File: src/rtl/gray_counter.sv
// Up/down binary counter with registered Gray-coded copy and a one-cycle terminal-count pulse.
// All outputs are registered one clock after the controls; gray_q is built from the next binary value.
module gray_counter #(
  parameter int unsigned WIDTH   = 4,
  parameter bit          WRAP    = 1'b1,
  parameter int unsigned RST_VAL = 0
) (
  input  logic             clk,
  input  logic             rst_n,
  input  logic             clr,
  input  logic             load,
  input  logic [WIDTH-1:0] load_val,
  input  logic             en,
  input  logic             up,
  output logic [WIDTH-1:0] bin_q,
  output logic [WIDTH-1:0] gray_q,
  output logic             tc
);

  localparam logic [WIDTH-1:0] RST_BIN  = RST_VAL[WIDTH-1:0];
  localparam logic [WIDTH-1:0] RST_GRAY = RST_BIN ^ (RST_BIN >> 1);
  localparam logic [WIDTH-1:0] MAX_VAL  = {WIDTH{1'b1}};
  localparam logic [WIDTH-1:0] ONE      = {{(WIDTH-1){1'b0}}, 1'b1};

  logic [WIDTH-1:0] bin_d;
  logic [WIDTH-1:0] gray_d;
  logic             tc_d;
  logic [WIDTH-1:0] bin_r_q;
  logic [WIDTH-1:0] gray_r_q;
  logic             tc_r_q;

  always_comb begin
    bin_d = bin_r_q;
    tc_d  = 1'b0;
    if (clr) begin
      bin_d = RST_BIN;
    end else if (load) begin
      bin_d = load_val;
    end else if (en) begin
      if (up) begin
        if (bin_r_q == MAX_VAL) begin
          tc_d = 1'b1;
          if (WRAP) bin_d = '0;
        end else begin
          bin_d = bin_r_q + ONE;
        end
      end else begin
        if (bin_r_q == '0) begin
          tc_d = 1'b1;
          if (WRAP) bin_d = MAX_VAL;
        end else begin
          bin_d = bin_r_q - ONE;
        end
      end
    end
    // Gray taken from the next binary so both registers agree in every cycle.
    gray_d = bin_d ^ (bin_d >> 1);
  end

  always_ff @(posedge clk or negedge rst_n) begin
    if (!rst_n) begin
      bin_r_q  <= RST_BIN;
      gray_r_q <= RST_GRAY;
      tc_r_q   <= 1'b0;
    end else begin
      bin_r_q  <= bin_d;
      gray_r_q <= gray_d;
      tc_r_q   <= tc_d;
    end
  end

  assign bin_q  = bin_r_q;
  assign gray_q = gray_r_q;
  assign tc     = tc_r_q;

endmodule
File: config.mk
export PLATFORM = asap7
export DESIGN_NAME = gray_counter
export DESIGN_NICKNAME = d
export VERILOG_FILES = /design/src/rtl/gray_counter.sv
export SDC_FILE = /design/constraint.sdc
export NUM_CORES = 1
export LEC_CHECK = 0
export BUFFER_PORTS_ARGS = -buffer_cell BUFx4_ASAP7_75t_R
export CAP_MARGIN = 20
export CORE_MARGIN = 1
export CORE_UTILIZATION = 40
export CORNER = TC
export DETAILED_ROUTE_END_ITERATION = 12
export PLACE_DENSITY = 0.62
export SLEW_MARGIN = 20
export SYNTH_ARGS = -nofsm -noshare
export SYNTH_HDL_FRONTEND = slang
export SYNTH_SLANG_ARGS = --single-unit
File: constraint.sdc
# times in ps, capacitances in fF
create_clock -name clk -period 250 [get_ports clk]
set_input_delay 50 -clock clk [delete_from_list [all_inputs] [get_ports clk]]
set_output_delay 50 -clock clk [all_outputs]
set_load 1 [all_outputs]
==> results of run 1 <==
-- worst max-delay path by stage --
stage	endpoint	cells after the start	slack (ps)	startpoint
3_3_place_gp	gray_q[2]	5	5	bin_q[0]
3_5_place_dp	gray_q[2]	5	3	bin_q[0]
2_1_floorplan	gray_q[2]	5	11	bin_q[0]
4_1_cts	gray_q[2]	5	6	bin_q[0]
5_1_grt	gray_q[2]	5	0.3	bin_q[0]
6_report	gray_q[2]	5	6	bin_q[0]
-- layout by cell type, fill, tap and decap left out, types with 2 or more instances in the layout --
master	n
AND3x1	2
DFFASRHQNx1	8
NOR2x1	2
AO21x1	2
OR4x1	2
XNOR2x1	3
BUFx2	3
AND2x2	4
TIEHIx1	8
BUFx4	18
OA21x2	2
INVx1	11
BUFx3	2
OAI21x1	3
AND4x2	3
-- metal layers --
layer	routed length, um	global-route usage [%]	up-vias
M4	11	2.371	12
M7	0	0	-
M6	0	0	0
M2	47	7.758	288
M1	-	-	216
M5	10	3.793	0
M3	66	8.038	27
-- stage by stage --
| step | worst slack (ps) | area [um2] | hold WS, ps |
|---|---|---|---|
| 3_5_place_dp | 3.417 | 10.37 | 51.95 |
| 5_1_grt | 0.2712 | 10.67 | 7.557 |
| 6_report | 5.942 | 10.67 | 7.999 |
| 4_1_cts | 6.103 | 10.59 | 8.665 |
| 3_3_place_gp | 5.089 | 10.37 | 51.65 |
| 2_1_floorplan | 11.11 | 7.640 | 28.84 |
-- sequential cells by signal, summed over array words and instances (netlist names) --
| name | cells |
|---|---|
| bin_q | 4 |
| tc | 1 |
| gray_q | 3 |
-- logic make-up (layout without fill, tap and decap cells) --
group,Yosys count,count (layout)
AO/OA/AOI/OAI,8,8
XOR/XNOR,6,6
buffers and inverters,14,36
flip-flops,8,8
other,1,8
AND/OR/NAND/NOR,17,17
-- area by class of cell --
class                   instances  area [um2]  area share (%)
clock buffers                   3      0.2187           2.049
well taps                      30      0.8748           8.197
flip-flops and latches          8       3.033           28.42
repair buffers                 20       2.012           18.85
tie cells                       8      0.3499           3.279
inverters                      13      0.6269           5.874
multi-input cells              31       3.558           33.33
-- power by group through the flow --
stage          registers (W)  clock network (W)  logic [W]
2_1_floorplan      0.0000359                  0  0.0000205
3_3_place_gp       0.0000360                  0  0.0000353
3_5_place_dp       0.0000361                  0  0.0000354
4_1_cts            0.0000355          0.0000254  0.0000355
5_1_grt            0.0000356          0.0000265  0.0000373
6_report           0.0000354          0.0000255  0.0000357
==> impl_metrics.toml, run 1 <==
[cells_and_area]
area_growth_pct = 45.52
drive_above_1_share_pct = 45.78
final_nets = 95
stdcell_count = 113
utilization_pct = 62.56
diodes = 0
nFillCells = 107

[synth]
yosys.area_share.simple_pct = 23.26
syn_avg_cell_area_um2 = 0.1358
ys_seq_area_share_pct = 41.35
yosys_register_bits = 8
synth_top_area_share_pct = 41.35
synthTopCellsByCount = "INVx1, DFFASRHQNx1, AND2x2"
ys.flop_type = "DFFASRHQNx1"
synth_area_leaders = "DFFASRHQNx1, XNOR2x1, INVx1"
synth_area_um2 = 7.334
synthCells = 54
synth_xor_area_share_pct = 13.92
ys_types = 23
synth_compound_area_share_pct = 11.33
yosys.area.top_type = "DFFASRHQNx1"
yosysWarnings = 1
synth_comb_area_leader = "simple AND/OR/NAND/NOR gates"
synth_adder_area_share_pct = 0
synth_most_common_cell = "INVx1"
ys_async_sr_fraction_pct = 100.0

[power_and_ir_drop]
p_seq_share_pct = 36.6
p_comb_share_pct = 37.0
leakage_nw = 7.583
power_w = 0.00009663
peakVddDrop_uv = 2940
p_int_w = 0.00006586
power.density_nw_per_um2 = 9054
power.switching_w = 0.00003076
pwr-share-clk_pct = 26.4
switching_share_pct = 31.84

[worst_setup_path]
slowest_delay_ps = 75
path_buf_inv = 0
end_kind = "register"
required_ps = 269
cp-start-kind = "register"
rrSetupSlack_ps = 6
cp.arrival_ps = 263
crit_type = "reg2reg"
critical-path-top-delay-family = "simple AND/OR/NAND/NOR gates"
cp_max_fo = 5
reg2reg_from = "bin_q[0]"
reg2reg_depth = 5
crit_slowest_cell = "DFFASRHQNx1"
rr_endpoint = "gray_q[2]"
path_cells = "NOR2x1 -> AND3x1 -> OR4x1 -> NAND3x1 -> XNOR2x1"

[timing]
clock-skew-final_ps = 2.952
slew_headroom_pct = 83.20
setup_tns_ps = 0
worst_pin_slew_ps = 53.76
rsz0062_at_grt = "false"
setup_violations = 0
fmax_mhz = 4097
drv_slew = 0
fin_crit_sh_pct = 97.62
fin_crit_ps = 244.1
hold_viol = 0

[clock_network]
clock_path_buffers = 2
cts_setup_buffers = 0
clkTransAtPathRegs_ps = 17
cts_root_buffer = "BUFx2"
post_cts_resized = 0
h-tree-depth = 1
numCtsBuffers = 3
hold_buffers = 0
cts.sinks = 8
clk_latency_ps = 38
cts_tree = "built"

[placed_design]
dpl.hpwl_um = 115.7
placed_cells_incl_taps = 109
port_buffers = 18
place_congestion = 0.4771

[floorplanning]
boundaryPins = 19
die_y_um = 6.281
core-area_um2 = 17.06
std_cell_rows = 15
die-area_um2 = 39.45
floorplan.initialDensity_pct = 42.99
dieWidth_um = 6.281

[detailed_routing]
vias = 543
viasPerCell = 4.805
postRouteAntennaNets = 0
drt-initial-drc-count = 2
drt-pass1-iter-count = 2
routed_wl_um = 135
wire_per_inst_um = 1.195
drc_errors = 0

[outcome]
status = "completed"

[job]
max_cap_violations = 0

[worst_hold_path]
worstHoldPathType = "in2async"

[grt]
grt_first_pass_wirelength_um = 215
grt_usage_pct = 4.405
grt.overflow.total = 0
grt_pass1_vias = 511
grt_max_degree = 9
No activity file was read; power rests on OpenSTA's default activity.
==> run 2: changes to the inputs <==
PLACE_DENSITY = 0.65   (was 0.62)
SLEW_MARGIN = 40   (was 20)
clock period = 200 ps   (was 250 ps; I/O delays follow)
==> run 2 against run 1 <==
  * Largest cell class unchanged
  * Register-to-register slack worse by 39 ps
  * Clock power is 19% higher
  * Power is 33% higher
  * Largest power group unchanged
  * The flow now finishes with violations (negative setup slack)
  * Global-route usage is 0.36 points higher
  * Sequential power is 26% higher
  * Setup slack worse by 39 ps
  * Clock skew is 0.70 ps lower
  * Cell count is 9.7% higher
  * Via count is 4.4% higher
  * Hold slack better by 7.1 ps
  * Critical path depth is 1 higher
  * Combinational power is 52% higher
  * Highest routed layer unchanged
==> impl_metrics.toml, run 2 (synthesized netlist as in run 1, its figures left out) <==
[timing]
fmax_mhz = 4287
fin_crit_ps = 233.3
fin_crit_sh_pct = 116.6
drv_slew = 0
worst_slack_ps = -33.26
hold_viol = 0
slew_headroom_pct = 83.90
setup_violations = 8
worst_pin_slew_ps = 51.52
clock-skew-final_ps = 2.256
rsz0062_at_grt = "true"

[worst_setup_path]
cp-start-kind = "register"
cp_max_fo = 5
required_ps = 218
rrSetupSlack_ps = -33
reg2reg_depth = 6
end_kind = "register"
reg2reg_from = "bin_q[0]"
cp.arrival_ps = 251
crit_type = "reg2reg"
rr_endpoint = "gray_q[2]"

[floorplanning]
core-area_um2 = 17.06
floorplan.initialDensity_pct = 42.99
boundaryPins = 19
die-area_um2 = 39.45
dieWidth_um = 6.281
die_y_um = 6.281
std_cell_rows = 15

[grt]
grt.overflow.total = 0
grt_pass1_vias = 575
grt_first_pass_wirelength_um = 241
grt_usage_pct = 4.764
grt_max_degree = 9

[detailed_routing]
vias = 567
viasPerCell = 4.573
drt-initial-drc-count = 7
routed_wl_um = 136
postRouteAntennaNets = 0
wire_per_inst_um = 1.097
drt-pass1-iter-count = 2
drc_errors = 0

[placed_design]
port_buffers = 18
place_congestion = 0.4821
dpl.hpwl_um = 116.9
place_area_um2 = 11.21

[clock_network]
numCtsBuffers = 3
cts.sinks = 8
clk_latency_ps = 37
clkTransAtPathRegs_ps = 15
cts_tree = "built"
cts_root_buffer = "BUFx2"
clock_path_buffers = 2
h-tree-depth = 1

[worst_hold_path]
worstHoldPathType = "in2async"

[power_and_ir_drop]
power_w = 0.0001289
peakVddDrop_uv = 3625
leakage_nw = 9.805
power.density_nw_per_um2 = 10720

[cells_and_area]
final_cell_mix = "BUFx4, BUFx3, INVx1, DFFASRHQNx1, TIEHIx1"
diodes = 0
final_nets = 106
area_growth_pct = 64.01
drive_above_1_share_pct = 55.32
finalInstanceArea_um2 = 12.03
largest_reg_flops = 4
layout_commonest_cell = "BUFx4"

[outcome]
violations = "negative setup slack"
status = "finished with violations"

[job]
max_cap_violations = 0
## run 2: routing by layer
layer  global-route usage (%)  vias to the layer above  routed length (um)
M1                          -                      237                   -
M2                      8.868                      295                  49
M6                          0                        0                   0
M4                      3.814                        7                  16
M3                      8.668                       28                  64
M5                      2.318                        0                   6
M7                          0                        -                   0
## run 2: critical path, cell delays in order, from the launching register on
cell	delay [ps]
DFFASRHQNx1	76
NOR2x1	20
AND3x1	31
BUFx3	20
OAI21x1	10
NAND3x1	29
XNOR2x1	27
## run 2: what timing repair did
action                     CTS  global route
gates resized for setup      9             5
pin swaps                    5             3
hold endpoints to repair     4             0
setup endpoints to repair   12            12
setup buffers                1             1
hold buffers                 1             0
## run 2: power by group
group / internal, W / switching [W] / leakage (nW)
clock network: 0.0000153 / 0.0000150 / 0.205
logic: 0.0000334 / 0.0000207 / 8.30
registers: 0.0000409 / 0.00000360 / 1.30
total: 0.0000896 / 0.0000393 / 9.80
## run 2: final cells by class
type,count,area (um2)
fillers,107,5.030
multi-input cells,31,3.616
repair buffers,31,3.266
flip-flops and latches,8,3.033
well taps,30,0.8748
inverters,13,0.6707
tie cells,8,0.3499
clock buffers,3,0.2187
## run 2: through the flow
| step | TNS [ps] | utilization, % | hold slack, ps | setup slack [ps] | cells |
|---|---|---|---|---|---|
| finish | -151.7 | 70.51 | 15.10 | -33.26 | 124 |
| global route | -209.8 | 70.51 | 13.71 | -41.20 | 124 |
| CTS | -136.1 | 69.15 | 14.46 | -33.72 | 123 |
| detailed placement | -142.7 | 65.73 | 41.87 | -36.49 | 118 |
| global placement | -138.5 | 65.73 | 41.76 | -34.42 | 118 |
| floorplan | -127.3 | - | 18.84 | -35.07 | 61 |
## run 2: worst max path at each step
stage | from | to | slack [ps]
final | bin_q[0] | gray_q[2] | -33
after global routing | bin_q[0] | gray_q[2] | -41
after CTS | bin_q[0] | gray_q[2] | -34
after floorplan | bin_q[0] | gray_q[2] | -35
after global placement | bin_q[0] | gray_q[2] | -34
after detailed placement | bin_q[0] | gray_q[2] | -36
==> run 3: changes to the inputs <==
ABC_AREA = 1   (was unset)
CORE_UTILIZATION = 25   (was 40)
PLACE_DENSITY = 0.44   (was 0.65)
==> run 3 against run 2 <==
  * The flow still finishes with violations (negative setup slack)
  * Routed wire length rose by 16%
  * Clock power up 6%
  * Synthesized cell count grew 5.6%
  * Clock skew is 0.48 ps higher
  * Cell count rose by 9.7%
  * Core utilization fell by 26 points
  * Sequential cell count did not move
  * Setup slack better by 2.1 ps
  * Synthesized area rose by 1.8%
==> impl_metrics.toml, run 3 <==
[floorplanning]
core-area_um2 = 27.70
die_y_um = 7.464
die-area_um2 = 55.71
boundaryPins = 19
floorplan.initialDensity_pct = 26.95
dieWidth_um = 7.464
std_cell_rows = 19

[cells_and_area]
final_cell_mix = "BUFx4, INVx1, BUFx3"
layout_commonest_cell = "BUFx4"
diodes = 0
nFillCells = 178
area_growth_pct = 66.41
largest_reg_flops = 4
finalInstanceArea_um2 = 12.42
utilization_pct = 44.84
final_nets = 110
drive_above_1_share_pct = 50.00

[timing]
worst_slack_ps = -31.16
rsz0062_at_grt = "true"
worst_pin_slew_ps = 56.56
clock-skew-final_ps = 2.732
fin_crit_ps = 231.2
hold_viol = 0
fin_crit_sh_pct = 115.6
drv_slew = 0
fmax_mhz = 4326
slew_headroom_pct = 82.32
setup_violations = 8

[worst_setup_path]
end_kind = "register"
cp-start-kind = "register"
required_ps = 219
cp_max_fo = 4
slowest_delay_ps = 78
cp.arrival_ps = 250
crit_type = "reg2reg"
reg2reg_from = "bin_q[1]"
rrSetupSlack_ps = -31
crit_slowest_cell = "DFFASRHQNx1"
rr_endpoint = "gray_q[2]"
path_cells = "NOR2x1 -> NAND2x1 -> AOI21x1 -> AND2x2 -> OAI21x1 -> XOR2x1"
reg2reg_depth = 6

[clock_network]
h-tree-depth = 1
cts_root_buffer = "BUFx2"
numCtsBuffers = 3
clk_latency_ps = 38
clkTransAtPathRegs_ps = 17
clock_path_buffers = 2
cts.sinks = 8
cts_tree = "built"

[synth]
synth_top_area_share_pct = 40.63
synth_area_um2 = 7.465
synth_adder_area_share_pct = 0
synthCells = 57
synthTopCellsByCount = "INVx1, DFFASRHQNx1, OA21x2, OAI21x1, NAND2x1"
yosys.area.top_type = "DFFASRHQNx1"
ys_types = 21
syn_avg_cell_area_um2 = 0.1310
yosysWarnings = 1
synth_compound_area_share_pct = 21.68
synth_xor_area_share_pct = 11.33
synth_most_common_cell = "INVx1"
ys_seq_area_share_pct = 40.63
yosys.area_share.simple_pct = 15.04
synth_area_leaders = "DFFASRHQNx1, OAI21x1, INVx1"
ys.flop_type = "DFFASRHQNx1"
synth_comb_area_leader = "compound AO/OA/AOI/OAI gates"
yosys_register_bits = 8
ys_async_sr_fraction_pct = 100.0

[power_and_ir_drop]
peakVddDrop_uv = 3943
leakage_nw = 9.476
power.density_nw_per_um2 = 10590

[detailed_routing]
m3_wirelength_um = 68
drt-pass1-iter-count = 2
postRouteAntennaNets = 0
viasPerCell = 4.419
route.m4.wl_um = 15
routed_wl_um = 158
top_layer = "M5"
drt-initial-drc-count = 5
wire_per_inst_um = 1.162
wirelength_m2_um = 68
vias = 601
drc_errors = 0

[worst_hold_path]
worstHoldPathType = "in2async"

[grt]
grt_usage_pct = 3.967
grt.overflow.total = 0
grt_pass1_vias = 643
grt_max_degree = 9
grt_first_pass_wirelength_um = 281

[outcome]
status = "finished with violations"
violations = "negative setup slack"

[placed_design]
place_congestion = 0.4794
place_area_um2 = 11.75
dpl.hpwl_um = 132.4
port_buffers = 18

[job]
max_cap_violations = 0
[run 3: area by class of cell]
type,count,area (um2),share of cell area [%]
multi-input combinational,32,3.645,29.34
timing repair buffer,32,3.324,26.76
sequential,8,3.033,24.41
tap,38,1.108,8.920
inverter,15,0.7436,5.986
tie,8,0.3499,2.817
clock buffer,3,0.2187,1.761
[run 3: how the worst max path moves through the flow]
stage,startpoint,end,slack (ps),cells after the start
3_5_place_dp,bin_q[1],gray_q[2],-38,6
4_1_cts,bin_q[1],gray_q[2],-33,6
6_report,bin_q[1],gray_q[2],-31,6
3_3_place_gp,bin_q[1],gray_q[2],-37,6
5_1_grt,bin_q[1],gray_q[1],-41,6
2_1_floorplan,bin_q[0],gray_q[1],-37,6
[run 3: cell families (layout without fill, tap and decap cells)]
| family | Yosys count | count (layout) |
|---|---|---|
| other | 1 | 8 |
| AO/OA/AOI/OAI | 15 | 15 |
| XOR/XNOR | 5 | 5 |
| buffers and inverters | 16 | 50 |
| AND/OR/NAND/NOR | 12 | 12 |
| flip-flops | 8 | 8 |
[run 3: metrics by stage]
step	TNS, ps	hold WS (ps)	setup WS (ps)	total power, W	std cells
CTS	-157.4	13.11	-32.91	0.0001328	135
detailed placement	-141.3	42.47	-37.98	0.00009712	129
global placement	-137.5	42.64	-37.16	0.00009731	129
global route	-203.7	11.31	-41.01	0.0001382	136
floorplan	-170.4	18.84	-36.91	0.00007217	64
finish	-141.6	13.78	-31.16	0.0001315	136
[run 3: metal layers]
layer / vias to the layer above / GRT usage (%)
M6: 0 / 0
M5: 0 / 1.848
M3: 26 / 7.020
M4: 12 / 2.029
M2: 320 / 8.713
M7: - / 0
M1: 243 / -
[run 3: where the power goes]
| part | internal, W | switching [W] |
|---|---|---|
| combinational | 0.0000323 | 0.0000230 |
| clock | 0.0000154 | 0.0000168 |
| sequential | 0.0000409 | 0.00000306 |
[run 3: critical path, delay by kind of cell (launching register included)]
kind	cells	cell delay, ps
AOI/OAI and AO/OA	2	41
xor gates and xnor gates	1	27
DFF	1	78
and+or+nand+nor	3	65
[run 3: repair_timing]
item | CTS | global route
setup buffers | 2 | 3
hold buffers | 1 | 0
pin swaps | 9 | 3
gates resized for setup | 5 | 1
hold endpoints to repair | 8 | 0
endpoints found under the setup margin | 10 | 12
